==> src/rtl/imem_arbiter_if.sv <==
// Bus bundle between the fetch stage, the debug/loader bridge, the instruction RAM and imem_arbiter.
// The slave modport is the arbiter's view; master is the view of the surrounding environment.
interface imem_arbiter_if;
    logic        fetch_req_ip;
    logic [31:0] fetch_addr_ip;
    logic        fetch_gnt_op;
    logic        fetch_rvalid_op;
    logic [31:0] fetch_rdata_op;
    logic        fetch_err_op;

    logic        dbg_req_ip;
    logic        dbg_we_ip;
    logic [31:0] dbg_addr_ip;
    logic [3:0]  dbg_be_ip;
    logic [31:0] dbg_wdata_ip;
    logic        dbg_gnt_op;
    logic        dbg_rvalid_op;
    logic [31:0] dbg_rdata_op;
    logic        dbg_err_op;

    logic        dbg_halt_ip;
    logic        halted_op;

    logic        mem_en_op;
    logic        mem_we_op;
    logic [3:0]  mem_be_op;
    logic [31:0] mem_addr_op;
    logic [31:0] mem_wdata_op;
    logic [31:0] mem_rdata_ip;

    modport slave (
        input  fetch_req_ip, fetch_addr_ip,
        output fetch_gnt_op, fetch_rvalid_op, fetch_rdata_op, fetch_err_op,
        input  dbg_req_ip, dbg_we_ip, dbg_addr_ip, dbg_be_ip, dbg_wdata_ip,
        output dbg_gnt_op, dbg_rvalid_op, dbg_rdata_op, dbg_err_op,
        input  dbg_halt_ip,
        output halted_op,
        output mem_en_op, mem_we_op, mem_be_op, mem_addr_op, mem_wdata_op,
        input  mem_rdata_ip
    );

    modport master (
        output fetch_req_ip, fetch_addr_ip,
        input  fetch_gnt_op, fetch_rvalid_op, fetch_rdata_op, fetch_err_op,
        output dbg_req_ip, dbg_we_ip, dbg_addr_ip, dbg_be_ip, dbg_wdata_ip,
        input  dbg_gnt_op, dbg_rvalid_op, dbg_rdata_op, dbg_err_op,
        output dbg_halt_ip,
        input  halted_op,
        input  mem_en_op, mem_we_op, mem_be_op, mem_addr_op, mem_wdata_op,
        output mem_rdata_ip
    );
endinterface

==> src/rtl/imem_arbiter.sv <==
// Instruction memory arbiter: fetch-priority sharing of a 1-cycle-latency RAM with a debug/loader
// port, starvation guard for debug, and a halt FSM that quiesces fetch for runtime reloads.
module imem_arbiter #(
    parameter int SIZE         = 512,
    parameter int STARVE_LIMIT = 4
) (
    input  logic           clk,
    input  logic           rst_n,
    imem_arbiter_if.slave  bus
);

    localparam int          CNT_W     = $clog2(STARVE_LIMIT + 1);
    localparam logic [31:0] NOP_INSN  = 32'h0000_0013;
    localparam logic [31:0] LAST_WORD = 32'(SIZE - 4);
    localparam logic [CNT_W-1:0] CNT_MAX = CNT_W'(STARVE_LIMIT);

    typedef enum logic [1:0] {RUN, HALTING, HALTED} halt_state_t;
    typedef enum logic [1:0] {OWN_NONE, OWN_FETCH, OWN_DBG} owner_t;

    halt_state_t      state, state_next;
    owner_t           resp_owner, resp_owner_next;
    logic             resp_err, resp_err_next;
    logic             resp_we, resp_we_next;
    logic [CNT_W-1:0] starve_cnt, starve_cnt_next;

    logic fetch_legal, dbg_legal;
    logic fetch_gnt, dbg_gnt;

    // Fetch is only grantable in RUN with no halt request, and yields once debug has starved long enough.
    always_comb begin
        fetch_legal = (bus.fetch_addr_ip[1:0] == 2'b00) && (bus.fetch_addr_ip <= LAST_WORD);
        dbg_legal   = (bus.dbg_addr_ip[1:0] == 2'b00) && (bus.dbg_addr_ip <= LAST_WORD);
        fetch_gnt   = rst_n && bus.fetch_req_ip && (state == RUN) && !bus.dbg_halt_ip
                      && !(bus.dbg_req_ip && (starve_cnt == CNT_MAX));
        dbg_gnt     = rst_n && bus.dbg_req_ip && !fetch_gnt;
    end

    assign bus.fetch_gnt_op = fetch_gnt;
    assign bus.dbg_gnt_op   = dbg_gnt;

    // Illegal accesses are granted but never reach the RAM.
    always_comb begin
        bus.mem_en_op    = 1'b0;
        bus.mem_we_op    = 1'b0;
        bus.mem_be_op    = 4'h0;
        bus.mem_addr_op  = 32'h0;
        bus.mem_wdata_op = 32'h0;
        if (fetch_gnt && fetch_legal) begin
            bus.mem_en_op    = 1'b1;
            bus.mem_be_op    = 4'hF;
            bus.mem_addr_op  = bus.fetch_addr_ip;
            bus.mem_wdata_op = bus.dbg_wdata_ip;
        end else if (dbg_gnt && dbg_legal) begin
            bus.mem_en_op    = 1'b1;
            bus.mem_we_op    = bus.dbg_we_ip;
            bus.mem_be_op    = bus.dbg_we_ip ? bus.dbg_be_ip : 4'hF;
            bus.mem_addr_op  = bus.dbg_addr_ip;
            bus.mem_wdata_op = bus.dbg_wdata_ip;
        end
    end

    // Response bookkeeping, starvation counter and halt FSM next-state logic.
    always_comb begin
        resp_owner_next = OWN_NONE;
        resp_err_next   = 1'b0;
        resp_we_next    = 1'b0;
        starve_cnt_next = starve_cnt;
        state_next      = state;

        if (fetch_gnt) begin
            resp_owner_next = OWN_FETCH;
            resp_err_next   = !fetch_legal;
        end else if (dbg_gnt) begin
            resp_owner_next = OWN_DBG;
            resp_err_next   = !dbg_legal;
            resp_we_next    = bus.dbg_we_ip;
        end

        if ((state != RUN) || !bus.dbg_req_ip || dbg_gnt) begin
            starve_cnt_next = '0;
        end else if (fetch_gnt && (starve_cnt != CNT_MAX)) begin
            starve_cnt_next = starve_cnt + 1'b1;
        end

        case (state)
            RUN: begin
                if (bus.dbg_halt_ip) state_next = HALTING;
            end
            HALTING: begin
                if (!bus.dbg_halt_ip)              state_next = RUN;
                else if (resp_owner != OWN_FETCH)  state_next = HALTED;
            end
            HALTED: begin
                if (!bus.dbg_halt_ip) state_next = RUN;
            end
            default: state_next = RUN;
        endcase
    end

    always_ff @(posedge clk or negedge rst_n) begin
        if (!rst_n) begin
            state      <= RUN;
            resp_owner <= OWN_NONE;
            resp_err   <= 1'b0;
            resp_we    <= 1'b0;
            starve_cnt <= '0;
        end else begin
            state      <= state_next;
            resp_owner <= resp_owner_next;
            resp_err   <= resp_err_next;
            resp_we    <= resp_we_next;
            starve_cnt <= starve_cnt_next;
        end
    end

    // Fetch sees a NOP whenever there is no good instruction, so the core never executes garbage.
    always_comb begin
        bus.fetch_rvalid_op = (resp_owner == OWN_FETCH);
        bus.fetch_err_op    = (resp_owner == OWN_FETCH) && resp_err;
        bus.fetch_rdata_op  = ((resp_owner == OWN_FETCH) && !resp_err) ? bus.mem_rdata_ip : NOP_INSN;
        bus.dbg_rvalid_op   = (resp_owner == OWN_DBG);
        bus.dbg_err_op      = (resp_owner == OWN_DBG) && resp_err;
        bus.dbg_rdata_op    = ((resp_owner == OWN_DBG) && !resp_err && !resp_we) ? bus.mem_rdata_ip : 32'h0;
        bus.halted_op       = (state == HALTED);
    end

endmodule

==> src/flat_wrapper.sv <==
// flat-port wrapper written by rule: the top's interface ports become plain ports
module imem_arbiter_flat 
#(
    parameter int SIZE         = 512,
    parameter int STARVE_LIMIT = 4
)
  (clk, rst_n, bus_fetch_req_ip, bus_fetch_addr_ip, bus_fetch_gnt_op, bus_fetch_rvalid_op, bus_fetch_rdata_op, bus_fetch_err_op, bus_dbg_req_ip, bus_dbg_we_ip, bus_dbg_addr_ip, bus_dbg_be_ip, bus_dbg_wdata_ip, bus_dbg_gnt_op, bus_dbg_rvalid_op, bus_dbg_rdata_op, bus_dbg_err_op, bus_dbg_halt_ip, bus_halted_op, bus_mem_en_op, bus_mem_we_op, bus_mem_be_op, bus_mem_addr_op, bus_mem_wdata_op, bus_mem_rdata_ip);
  imem_arbiter_if bus_i ();
  input  logic clk;
  input  logic rst_n;
  input wire logic [$bits(bus_i.fetch_req_ip)-1:0] bus_fetch_req_ip;
  input wire logic [$bits(bus_i.fetch_addr_ip)-1:0] bus_fetch_addr_ip;
  output wire logic [$bits(bus_i.fetch_gnt_op)-1:0] bus_fetch_gnt_op;
  output wire logic [$bits(bus_i.fetch_rvalid_op)-1:0] bus_fetch_rvalid_op;
  output wire logic [$bits(bus_i.fetch_rdata_op)-1:0] bus_fetch_rdata_op;
  output wire logic [$bits(bus_i.fetch_err_op)-1:0] bus_fetch_err_op;
  input wire logic [$bits(bus_i.dbg_req_ip)-1:0] bus_dbg_req_ip;
  input wire logic [$bits(bus_i.dbg_we_ip)-1:0] bus_dbg_we_ip;
  input wire logic [$bits(bus_i.dbg_addr_ip)-1:0] bus_dbg_addr_ip;
  input wire logic [$bits(bus_i.dbg_be_ip)-1:0] bus_dbg_be_ip;
  input wire logic [$bits(bus_i.dbg_wdata_ip)-1:0] bus_dbg_wdata_ip;
  output wire logic [$bits(bus_i.dbg_gnt_op)-1:0] bus_dbg_gnt_op;
  output wire logic [$bits(bus_i.dbg_rvalid_op)-1:0] bus_dbg_rvalid_op;
  output wire logic [$bits(bus_i.dbg_rdata_op)-1:0] bus_dbg_rdata_op;
  output wire logic [$bits(bus_i.dbg_err_op)-1:0] bus_dbg_err_op;
  input wire logic [$bits(bus_i.dbg_halt_ip)-1:0] bus_dbg_halt_ip;
  output wire logic [$bits(bus_i.halted_op)-1:0] bus_halted_op;
  output wire logic [$bits(bus_i.mem_en_op)-1:0] bus_mem_en_op;
  output wire logic [$bits(bus_i.mem_we_op)-1:0] bus_mem_we_op;
  output wire logic [$bits(bus_i.mem_be_op)-1:0] bus_mem_be_op;
  output wire logic [$bits(bus_i.mem_addr_op)-1:0] bus_mem_addr_op;
  output wire logic [$bits(bus_i.mem_wdata_op)-1:0] bus_mem_wdata_op;
  input wire logic [$bits(bus_i.mem_rdata_ip)-1:0] bus_mem_rdata_ip;
  assign bus_i.fetch_req_ip = bus_fetch_req_ip;
  assign bus_i.fetch_addr_ip = bus_fetch_addr_ip;
  assign bus_fetch_gnt_op = bus_i.fetch_gnt_op;
  assign bus_fetch_rvalid_op = bus_i.fetch_rvalid_op;
  assign bus_fetch_rdata_op = bus_i.fetch_rdata_op;
  assign bus_fetch_err_op = bus_i.fetch_err_op;
  assign bus_i.dbg_req_ip = bus_dbg_req_ip;
  assign bus_i.dbg_we_ip = bus_dbg_we_ip;
  assign bus_i.dbg_addr_ip = bus_dbg_addr_ip;
  assign bus_i.dbg_be_ip = bus_dbg_be_ip;
  assign bus_i.dbg_wdata_ip = bus_dbg_wdata_ip;
  assign bus_dbg_gnt_op = bus_i.dbg_gnt_op;
  assign bus_dbg_rvalid_op = bus_i.dbg_rvalid_op;
  assign bus_dbg_rdata_op = bus_i.dbg_rdata_op;
  assign bus_dbg_err_op = bus_i.dbg_err_op;
  assign bus_i.dbg_halt_ip = bus_dbg_halt_ip;
  assign bus_halted_op = bus_i.halted_op;
  assign bus_mem_en_op = bus_i.mem_en_op;
  assign bus_mem_we_op = bus_i.mem_we_op;
  assign bus_mem_be_op = bus_i.mem_be_op;
  assign bus_mem_addr_op = bus_i.mem_addr_op;
  assign bus_mem_wdata_op = bus_i.mem_wdata_op;
  assign bus_i.mem_rdata_ip = bus_mem_rdata_ip;
  imem_arbiter #(.SIZE(SIZE), .STARVE_LIMIT(STARVE_LIMIT)) u_core (.clk(clk), .rst_n(rst_n), .bus(bus_i));
endmodule
==> config.mk <==
export PLATFORM = ihp-sg13g2
export DESIGN_NAME = imem_arbiter_flat
export DESIGN_NICKNAME = d
export VERILOG_FILES = /design/src/rtl/imem_arbiter_if.sv /design/src/rtl/imem_arbiter.sv /design/src/flat_wrapper.sv
export SDC_FILE = /design/constraint.sdc
export NUM_CORES = 1
export LEC_CHECK = 0
export ABC_AREA = 1
export BUFFER_PORTS_ARGS = -buffer_cell sg13g2_buf_1
export CORE_MARGIN = 22
export CORE_UTILIZATION = 32
export DETAILED_ROUTE_END_ITERATION = 12
export PLACE_DENSITY_LB_ADDON = 0.08
export REMOVE_ABC_BUFFERS = 1
export SKIP_LAST_GASP = 1
export SLEW_MARGIN = 25
export SYNTH_ARGS = -nofsm -noshare
export SYNTH_HDL_FRONTEND = slang
export SYNTH_SLANG_ARGS = --single-unit
==> constraint.sdc <==
create_clock -name clk -period 0.96 [get_ports clk]
set_input_delay 0.048 -clock clk [delete_from_list [all_inputs] [get_ports clk]]
set_output_delay 0.048 -clock clk [all_outputs]
set_load 0.1 [all_outputs]
; ---- After elaboration in Yosys (flattened, before gate mapping)
; Cells that the tools add are included.
[classes]
addsub = 1
n_lt_le_gt_ge = 2
n_eq_ne = 10
n_mux = 26
reduce_logical = 33
[op_table]
columns = op, n
row1 = two-way mux 32 bit, 6
row2 = "less-or-equal comparator 32 x 9 -> 1 bit, second input constant", 2
row3 = logical AND 1 bit, 17
row4 = two-way mux 2 bit, 6
row5 = two-way mux 4 bit, 3
row6 = zero test 1 bit, 8
row7 = two-way mux 1 bit, 8
row8 = zero test 2 bit, 3
row9 = two-way mux 3 bit, 2
row10 = one-hot mux 2 bit (3 select lines), 1
row11 = "equality test 2 x 1 -> 1 bit, second input constant", 2
row12 = "equality test 2 bit, second input constant", 2
row13 = "inequality test 2 bit, second input constant", 2
row14 = nonzero test 2 bit, 2
row15 = "adder 3 x 1 -> 3 bit, second input constant", 1
row16 = "equality test 3 bit, second input constant", 1
row17 = "inequality test 3 x 2 -> 1 bit, second input constant", 1
row18 = "inequality test 3 bit, second input constant", 1
row19 = AND reduction 3 bit, 1
row20 = logical OR 1 bit, 2
row21 = "inequality test 2 x 1 -> 1 bit, second input constant", 1
[word_totals]
reg_bits = 9
in_bits = 138
output_inout_bits = 141
elab_cells = 77

; ---- Logic depth before layout (Yosys ltp)
; Gate-level depths: netlist of run 1.
[depth]
ltp_word = 9
mapped_depth = 9
mapped_depth_nobuf = 8

; ---- Least setup slack after synthesis of run 1
; OpenSTA, ideal clock, no wires.
[synth_timing]
path_type = reg2out
startpoint = register u_core.resp_owner[0]
endpoint = output bus_fetch_rdata_op[21]
arrival_ps = 1990
required_ps = 912
slack_ps = -1078
stages_incl_launch_ff = 9
n_path_buf = 2
cell_sequence = dfrbpq_1 > inv_1 > nor2_1 > inv_1 > nor2_1 > inv_1 > buf_4 > buf_4 > nor2_1
[synth_between]
elab_chain_cells = 3
[synth_rtl]
columns = element, line
row1 = start: declaration, imem_arbiter.sv:21  ; owner_t resp_owner, resp_owner_next;
row2 = start signal: assignment, imem_arbiter.sv:109  ; resp_owner <= resp_owner_next;
row3 = equality test 2 x 1 -> 1 bit, -
row4 = named net bus_fetch_rvalid_op, flat_wrapper.sv:14  ; output wire logic [$bits(bus_i.fetch_rvalid_op)-1:0] bus_fetch_rvalid_op;
row5 = logical AND 1 bit, imem_arbiter.sv:120  ; bus.fetch_rdata_op = ((resp_owner == OWN_FETCH) && !resp_err) ? bus.mem_rdata_ip : NOP_INSN;
row6 = two-way mux 32 bit, imem_arbiter.sv:120
row7 = end: declaration, flat_wrapper.sv:15  ; output wire logic [$bits(bus_i.fetch_rdata_op)-1:0] bus_fetch_rdata_op;
; The timed path passes the listed nets, and every way through them passes these cells.

; ---- Final worst setup path of run 1
[layout_timing]
startpoint = register u_core.starve_cnt[2]
endpoint = output bus_mem_en_op
[layout_between]
elab_chain_cells = 9
word_cells_on_any_way = 10
classes_between = eq/ne: 1 / mux: 2 / reduce/logical: 7
[layout_rtl]
columns = element, line
row1 = start: declaration, imem_arbiter.sv:24  ; logic [CNT_W-1:0] starve_cnt, starve_cnt_next;
row2 = start signal: assignment, imem_arbiter.sv:112  ; starve_cnt <= starve_cnt_next;
row3 = equality test 3 bit *, imem_arbiter.sv:34  ; && !(bus.dbg_req_ip && (starve_cnt == CNT_MAX));
row4 = logical AND 1 bit *, imem_arbiter.sv:34
row5 = zero test 1 bit *, imem_arbiter.sv:34
row6 = logical AND 1 bit *, imem_arbiter.sv:34
row7 = zero test 1 bit, imem_arbiter.sv:35  ; dbg_gnt = rst_n && bus.dbg_req_ip && !fetch_gnt;
row8 = logical AND 1 bit, imem_arbiter.sv:35
row9 = logical AND 1 bit, imem_arbiter.sv:53  ; end else if (dbg_gnt && dbg_legal) begin
row10 = two-way mux 1 bit, imem_arbiter.sv:53
row11 = two-way mux 1 bit *, imem_arbiter.sv:48  ; if (fetch_gnt && fetch_legal) begin
row12 = end: declaration, flat_wrapper.sv:28  ; output wire logic [$bits(bus_i.mem_en_op)-1:0] bus_mem_en_op;
; Every way passes the cells marked *; elsewhere a longest branch is shown, timed or not.

==> metrics.md, run 1 <==
| Metric | Value |
|---|---|
| Status | `complete, but fails checks` |
| Violated checks | `setup timing` |
| Drt initial violations | `around 150` |
| Place WS | `-0.140 ns` |
| Endpoints failing setup | `between 100 and 150` |
| Ordered cell list for the critical path | `inv_2 -> nor3_2 -> buf_2 -> a21oi_2 -> nand2_2 -> buf_4 -> buf_1 -> nand2_1 -> buf_8` |
| Total negative slack | `-20.84 ns` |
| Vias per cell | `4.53` |
| Wire per inst | `27.9 µm` |
| Well Taps | `0` |
| Worst vdd ir | `3.42 mV` |
| CTS root buffer | `buf_4` |
| RR Endpoint | `u_core.starve_cnt[2]` |
| Total die area | `0.0214 mm²` |
| Worst path required time | `between 0.9 and 1 ns` |
| Worst-margin pin slew | `approximately 0.22 ns` |
| GP Congestion | `roughly 0.64` |
| Syn Inst Count | `around 340` |
| Total number of vias | `~3000` |
| Top cells by count, synth | `nor2_1 (95), inv_1 (73), a21oi_2 (30), buf_1 (30), nand2_1 (27)` |
| Worst reg2reg startpoint | `u_core.state[1]` |
| Pwr/cell area | `231 mW/mm²` |
| Rows | `26` |
| Slew Viols, Final | `0` |
| CTS Buf Count | `3` |
| Cell family with most CP delay | `buffers and inverters` |
| Vias in the first global route | `~3000` |
| Routed wire length | `~19 mm` |
| Hold Startpoint | `bus_dbg_halt_ip` |
| Avg Inst Size Synth | `~10 µm²` |
| Initial core utilization | `between 30% and 40%` |
| First-pass GRT wire length | `about 25 mm` |
| Max-cap violations | `0` |
| Hold Violations, Final | `0` |
| CP Max Fanout | `7` |
| Drt drc | `0` |
| Layout area overhead | `152%` |
| Final ANT Viol Nets | `0` |
| Syn. warnings | `1` |
| Synthesized area | `roughly 0.0033 mm²` |
| Part of the Yosys area used for sequential elements | `13.2%` |
| Synth top area share | `20.6%` |
| Core area | `approximately 0.010 mm²` |
| Io pins | `around 280` |
| FMAX | `829 MHz` |
| Ant diodes | `0` |
| Grt total ovfl | `0` |
| Worst Path Arrival | `around 1.2 ns` |
| Top-count cell post-synth | `nor2_1` |
| #FFs+latches synth | `9` |
| Worst hold-check path type | `in -> reg` |
| Initial antenna violation count | `0` |
| Clock skew | `0.000142 ns` |
| I/O Buffers | `~250` |
| DR pass1 iterations | `4` |
| Clock buffer depth | `2` |
| Worst Slack Setup Final | `-0.247 ns` |
| Post-DP HPWL | `between 10 and 15 mm` |
| Min Tclk post-route | `between 1 and 1.5 ns` |
| Crit Path Category | `reg -> out` |
| Synth Flop Type | `dfrbpq_1` |
| Clock Pin Slew Worst Setup and Hold Paths | `roughly 0.030 ns` |
| CTS tree | `built` |
| Reg2Reg Depth | `9` |
| WHS | `roughly 0.076 ns` |
| Sink Count | `9` |
| Leak | `234 nW` |
| WHS Path Cells | `3` |
| Max-fanout violation count | `0` |
| Worst reg2reg setup slack | `-0.03 ns` |
| Die H | `roughly 150 µm` |
| Final period utilization | `126%` |
| Depth of the CTS H-tree | `1` |
| Share of layout cells above drive strength 1 | `a little under half` |
| RSZ-0062 raised after global routing | `yes` |
| Final Total Pwr | `just under 2 mW` |
| Top cell type by total area after synthesis | `nor2_1` |
| Worst Path Buf+Inv | `5` |
| GRT Total Usage | `about 11%` |
| Netlist cell types | `25` |
| Crit start category | `register` |
| Slew Limit Headroom | `91.3%` |
| CP endpoint kind | `output pin` |
| # hold bufs at CTS | `0` |
| Largest net degree at the start of global routing | `9` |
| WHS Endpoint | `u_core.state[0]` |
| Clock Latency Late Sink | `between 0.15 and 0.2 ns` |
| Critical Path Max Stage Delay | `0.19 ns` |
| Chip Width | `146 µm` |
| Final-stage net count | `~800` |
| CP max stage cell | `dfrbpq_1` |
| Synth area leaders | `nor2_1 (21%), dfrbpq_1 (13%), a21oi_2 (13%)` |
| # fillers | `about 360` |
-- repair_timing --
action / 4_1_cts / 5_1_grt
setup endpoints to repair: 113 / 116
setup buffers: 11 / 17
gates resized for setup: 114 / 39
pin swaps: 23 / 23
-- cell type report --
| type | instances | area, µm² | area share, % |
|---|---|---|---|
| clock buffers | 3 | 43.5 | 0.516 |
| multi-input cells | 209 | 2180 | 25.8 |
| inverters | 76 | 439 | 5.21 |
| tie cells | 25 | 181 | 2.15 |
| flip-flops and latches | 9 | 445 | 5.27 |
| repair buffers | 341 | 5140 | 60.9 |
| clock inverters | 1 | 5.44 | 0.0646 |
-- stage by stage --
stage          area (µm²)  cells  util (%)
5_1_grt              8430    664      84.3
2_1_floorplan        2950    319         -
6_report             8430    664      84.3
4_1_cts              8160    654      81.6
3_3_place_gp         7340    639      73.4
3_5_place_dp         7340    639      73.4
-- worst max-delay path by stage --
| stage | start | endpoint | slack (ns) | cells past startpoint |
|---|---|---|---|---|
| final | u_core.starve_cnt[2] | bus_mem_en_op | -0.25 | 9 |
| after global routing | u_core.state[1] | bus_mem_wdata_op[5] | -0.34 | 9 |
| after CTS | u_core.state[1] | bus_mem_be_op[0] | -0.25 | 9 |
| after detailed placement | u_core.state[1] | bus_mem_we_op | -0.14 | 10 |
| after global placement | u_core.state[1] | bus_mem_addr_op[7] | -0.06 | 10 |
| after floorplan | u_core.resp_owner[1] | bus_dbg_rdata_op[0] | -1.81 | 4 |
-- logic make-up after synthesis --
kind of cell | synth area share, %
DFF | 13.2
and+or+nand+nor | 39.6
buffers and inverters | 29.7
xor gates and xnor gates | 1.30
AOI/OAI and AO/OA | 16.0
other | 0.217
-- cells in the final DEF (no fill, tap or decap) --
master	netlist	routed
buf_1	30	176
buf_8	2	137
nor2_2	13	78
inv_1	73	69
a21oi_2	30	32
nor2_1	95	30
tielo	1	25
nand2_1	27	19
nand3_1	14	14
buf_4	2	12
nand2_2	3	11
buf_2	0	10
buf_16	6	9
o21ai_1	7	7
dfrbpq_1	9	7
inv_2	1	5
and2_1	4	4
inv_4	2	3
nor2b_1	3	3
xnor2_1	3	3
nand3b_1	2	2
a21oi_1	4	2
dfrbpq_2	0	2
nor3_2	1	1
nand2b_2	1	1
nand2b_1	1	1
nor3_1	1	1
-- sequential cells by signal (all words and copies together), names as in the netlist --
signal             cells
u_core.resp_we         1
u_core.starve_cnt      3
u_core.resp_err        1
u_core.state           2
u_core.resp_owner      2
-- power breakdown --
| part | internal [mW] | switching (mW) | total, mW |
|---|---|---|---|
| logic | 0.425 | 0.788 | 1.21 |
| registers | 0.534 | 0.00989 | 0.544 |
| clock network | 0.117 | 0.0742 | 0.192 |
-- worst min-delay path, delay by kind of cell --
kind / cells / cell delay, ns
and+or+nand+nor: 1 / 0.04
buffers and inverters: 2 / 0.12
-- layer usage --
metal	track usage, %	vias up	routed length [µm]
Metal4	0.0649	0	297
Metal5	0	-	0
Metal3	18.1	65	8650
Metal2	25.6	1337	9580
Metal1	-	1604	-
No activity file was read; power rests on OpenSTA's default activity.
==> run 2: changes to the inputs <==
--- a/config.mk
+++ b/config.mk
@@ -5,11 +5,11 @@
 export SDC_FILE = /design/constraint.sdc
 export NUM_CORES = 1
 export LEC_CHECK = 0
-export ABC_AREA = 1
 export BUFFER_PORTS_ARGS = -buffer_cell sg13g2_buf_1
 export CORE_MARGIN = 22
-export CORE_UTILIZATION = 32
+export CORE_UTILIZATION = 28
 export DETAILED_ROUTE_END_ITERATION = 12
+export HOLD_SLACK_MARGIN = 0.12
 export PLACE_DENSITY_LB_ADDON = 0.08
 export REMOVE_ABC_BUFFERS = 1
 export SKIP_LAST_GASP = 1
==> run 2 against run 1 <==
The run still ends with setup timing unresolved. First-iteration DRC count is 16% lower. Setup slack worse by 0.14 ns. Maximum frequency is 10% lower. Register-to-register slack worse by 0.06 ns. Sequential share of layout area is 0.85 points higher. Combinational power is 5% lower. Clock skew is 0.00054 ns higher. Flip-flop and latch count stayed put. Clock-buffer cell count stayed put. Critical path depth stayed put. Synthesized cell count is 29% lower. Power is 3.3% lower. Critical endpoint is now bus_mem_wdata_op[11]. Largest cell class unchanged. Largest power group unchanged.
==> metrics.md, run 2 <==
| Metric | Value |
|---|---|
| Ant diodes | `0 (unchanged)` |
| Grt total ovfl | `0 (unchanged)` |
| # fillers | `406 (was 362)` |
| Die H | `141 µm (was 146 µm)` |
| GRT Total Usage | `10.3% (was 10.7%)` |
| Routed wire length | `15.8 mm (was 18.5 mm)` |
| RSZ-0062 raised after global routing | `yes (unchanged)` |
| GP Congestion | `0.644 (was 0.642)` |
| Sink Count | `9 (unchanged)` |
| Dpl cell area | `0.00656 mm² (was 0.00734 mm²)` |
| Leak | `225 nW (was 234 nW)` |
| Status | `complete, but fails checks (unchanged)` |
| Worst vdd ir | `2.10 mV (was 3.42 mV)` |
| Worst-margin pin slew | `0.217 ns (about the same)` |
| Total die area | `0.0198 mm² (was 0.0214 mm²)` |
| Vias in the first global route | `2390 (was 3004)` |
| Slew Viols, Final | `0 (unchanged)` |
| Top cells by count, synth | `and2_1 (65), buf_1 (33), nor2b_2 (29) (was nor2_1 (95), inv_1 (73), a21oi_2 (30), buf_1 (30), nand2_1 (27))` |
| DR pass1 iterations | `4 (unchanged)` |
| Max reg flops | `3 (unchanged)` |
| Clock skew | `0.000677 ns (was 0.000142 ns)` |
| Synthesized area | `0.00263 mm² (was 0.00334 mm²)` |
| Initial antenna violation count | `0 (unchanged)` |
| Clock Pin Slew Worst Setup and Hold Paths | `0.04 ns (was 0.03 ns)` |
| Synth Flop Type | `dfrbpq_1 (unchanged)` |
| Core area | `0.00912 mm² (was 0.0100 mm²)` |
| Pwr/cell area | `259 mW/mm² (was 231 mW/mm²)` |
| Max-fanout violation count | `0 (unchanged)` |
| CTS root buffer | `buf_4 (unchanged)` |
| Commonest non-fill, non-tap cells in the layout | `buf_1 (167), buf_8 (121), and2_1 (62) (was buf_1 (176), buf_8 (137), nor2_2 (78))` |
| Largest regs | `u_core.starve_cnt x3, u_core.resp_owner x2, u_core.state x2 (unchanged)` |
| Ordered cell list for the critical path | `nor2_2 -> nand4_1 -> buf_2 -> nor4_2 -> a21oi_2 -> buf_8 -> buf_8 -> nor2b_2 -> buf_8 (was inv_2 -> nor3_2 -> buf_2 -> a21oi_2 -> nand2_2 -> buf_4 -> buf_1 -> nand2_1 -> buf_8)` |
| Violated checks | `setup timing (unchanged)` |
| Most numerous cell on the critical path | `buf_8` |
| Worst reg2reg startpoint | `u_core.state[0] (was u_core.state[1])` |
| Min Tclk post-route | `1.35 ns (was 1.21 ns)` |
| CP Max Fanout | `8 (was 7)` |
| Hold Violations, Final | `0 (unchanged)` |
| Depth of the CTS H-tree | `1 (unchanged)` |
| Rows | `25 (was 26)` |
| Crit Path Category | `reg -> out (unchanged)` |
| Total number of vias | `2359 (was 3006)` |
| Worst reg2reg setup slack | `-0.09 ns (was -0.03 ns)` |
| CTS Buf Count | `3 (unchanged)` |
| Part of the Yosys area used for sequential elements | `16.8% (was 13.2%)` |
| Hold Startpoint | `bus_dbg_halt_ip (unchanged)` |
| Clock Latency Late Sink | `0.16 ns (about the same)` |
| CP max stage cell | `nor4_2 (was dfrbpq_1)` |
| WHS Path Cells | `4 (was 3)` |
| Drt initial violations | `127 (was 152)` |
| Max-cap violations | `0 (unchanged)` |
| Drt drc | `0 (unchanged)` |
| Post-DP HPWL | `14.3 mm (was 14.9 mm)` |
| Synth top area share | `22.5% (was 20.6%)` |
| Worst Path Arrival | `1.30 ns (was 1.16 ns)` |
| Final ANT Viol Nets | `0 (unchanged)` |
| Initial core utilization | `28.8% (was 33.4%)` |
| Synth area leaders | `and2_1 (22%), dfrbpq_1 (17%), nor2b_2 (14%) (was nor2_1 (21%), dfrbpq_1 (13%), a21oi_2 (13%))` |
| CTS tree | `built (unchanged)` |
| Reg2Reg Depth | `9 (unchanged)` |
| Wire per inst | `29.1 µm (was 27.9 µm)` |
| I/O Buffers | `253 (unchanged)` |
| Syn. warnings | `1 (unchanged)` |
| Share of layout cells above drive strength 1 | `37.2% (was 45.3%)` |
| Io pins | `279 (unchanged)` |
| Top-count cell post-synth | `and2_1 (was nor2_1)` |
| Post-route cell area | `0.00729 mm² (was 0.00843 mm²)` |
| Worst Slack Setup Final | `-0.387 ns (was -0.247 ns)` |
| Final period utilization | `140% (was 126%)` |
| WHS Endpoint | `u_core.state[1] (was u_core.state[0])` |
| Final-stage net count | `682 (was 803)` |
| Worst hold-check path type | `in -> reg (unchanged)` |
| Avg Inst Size Synth | `11.0 µm² (was 9.98 µm²)` |
| Slew Limit Headroom | `91.3% (about the same)` |
| Chip Width | `141 µm (was 146 µm)` |
| Final Total Pwr | `1.88 mW (was 1.95 mW)` |
| Top cell type by total area after synthesis | `and2_1 (was nor2_1)` |
| Crit start category | `register (unchanged)` |
| #FFs+latches synth | `9 (unchanged)` |
| Endpoints failing setup | `107 (was 116)` |
| Critical Path Max Stage Delay | `0.20 ns (was 0.19 ns)` |
| Vias per cell | `4.34 (was 4.53)` |
| CP endpoint kind | `output pin (unchanged)` |
| First-pass GRT wire length | `21.2 mm (was 24.7 mm)` |
| Most common cell after layout, fill and taps aside | `buf_1 (unchanged)` |
| Biggest register | `u_core.starve_cnt (unchanged)` |
| Layout area overhead | `178% (was 152%)` |
| Syn Inst Count | `238 (was 335)` |
| Largest net degree at the start of global routing | `9 (unchanged)` |
| Netlist cell types | `24 (was 25)` |
| Worst path required time | `0.91 ns (about the same)` |
| Clock buffer depth | `2 (unchanged)` |
| RR Endpoint | `u_core.resp_err (was u_core.starve_cnt[2])` |
| FMAX | `743 MHz (was 829 MHz)` |
| Well Taps | `0 (unchanged)` |
[run 2: cell types whose count changed in the layout (fill, tap and decap cells not counted), moves of 7 or more]
cell      delta
nor2_1      -23
nor2b_2     +33
and2_1      +58
nand2b_1     +8
nand3_1     -12
nor2_2      -75
nor4_1       +7
buf_1        -9
buf_8       -16
nand2_2      -8
nand2_1     -11
a21oi_2     -30
inv_1       -56
[run 2: logic make-up after synthesis]
group / count (synthesis) / synth area share [%]
simple gates: 159 / 60.8
flops: 9 / 16.8
compound gates: 17 / 6.29
xor+xnor: 2 / 1.11
other cells: 1 / 0.276
buf+inv: 50 / 14.7
[run 2: report_power, final]
part / switching [mW] / internal (mW)
combinational: 0.713 / 0.438
clock: 0.0707 / 0.117
sequential: 0.00916 / 0.536
[run 2: how the worst max path moves through the flow]
stage                          from                    to  slack, ns  cells after the start
6_report            u_core.state[0]  bus_mem_wdata_op[11]      -0.39                      9
5_1_grt             u_core.state[0]  bus_mem_wdata_op[11]      -0.49                      9
4_1_cts             u_core.state[0]  bus_mem_wdata_op[22]      -0.36                      8
3_5_place_dp        u_core.state[0]  bus_mem_wdata_op[22]      -0.30                      7
3_3_place_gp        u_core.state[0]  bus_mem_wdata_op[16]      -0.25                      7
2_1_floorplan  u_core.starve_cnt[1]   bus_mem_wdata_op[0]      -1.37                      5
[run 2: layout make-up]
class,instances,area (µm²),area share (%)
clock inverter,1,5.44,0.0747
inverter,14,90.7,1.25
clock buffer,3,43.5,0.598
sequential,9,446,6.13
timing repair buffer,313,4680,64.2
tie,25,181,2.49
multi-input combinational,178,1840,25.3
[run 2: worst max-delay path, delay by kind of cell (launching register included)]
family                 cells  cell delay (ns)
DFF                        1             0.19
AOI/OAI and AO/OA          1             0.07
and+or+nand+nor            4             0.43
buffers and inverters      4             0.43
[run 2: layer usage]
layer	vias to the layer above	wire length [µm]	share of wire (%)	track usage (%)
Metal3	46	7900	50	18.0
Metal2	991	7660	48	23.7
Metal4	0	269	1.7	0
Metal5	-	0	0	0
Metal1	1322	-	-	-
[run 2: repair_timing]
item | CTS | global route
setup buffers | 8 | 7
hold buffers | 2 | 0
gates resized for setup | 50 | 25
endpoints found under the setup margin | 110 | 117
hold endpoints to repair | 2 | 0
pin swaps | 44 | 10
[run 2: metrics by stage]
stage	setup TNS, ns	instances	hold slack, ns	utilization, %	worst slack [ns]
floorplan	-90.95	226	0.134	-	-1.37
global placement	-10.12	525	0.270	71.9	-0.254
detailed placement	-12.10	525	0.271	71.9	-0.301
CTS	-17.44	539	0.125	77.3	-0.363
global route	-26.72	543	0.146	79.9	-0.485
finish	-18.55	543	0.132	79.9	-0.387
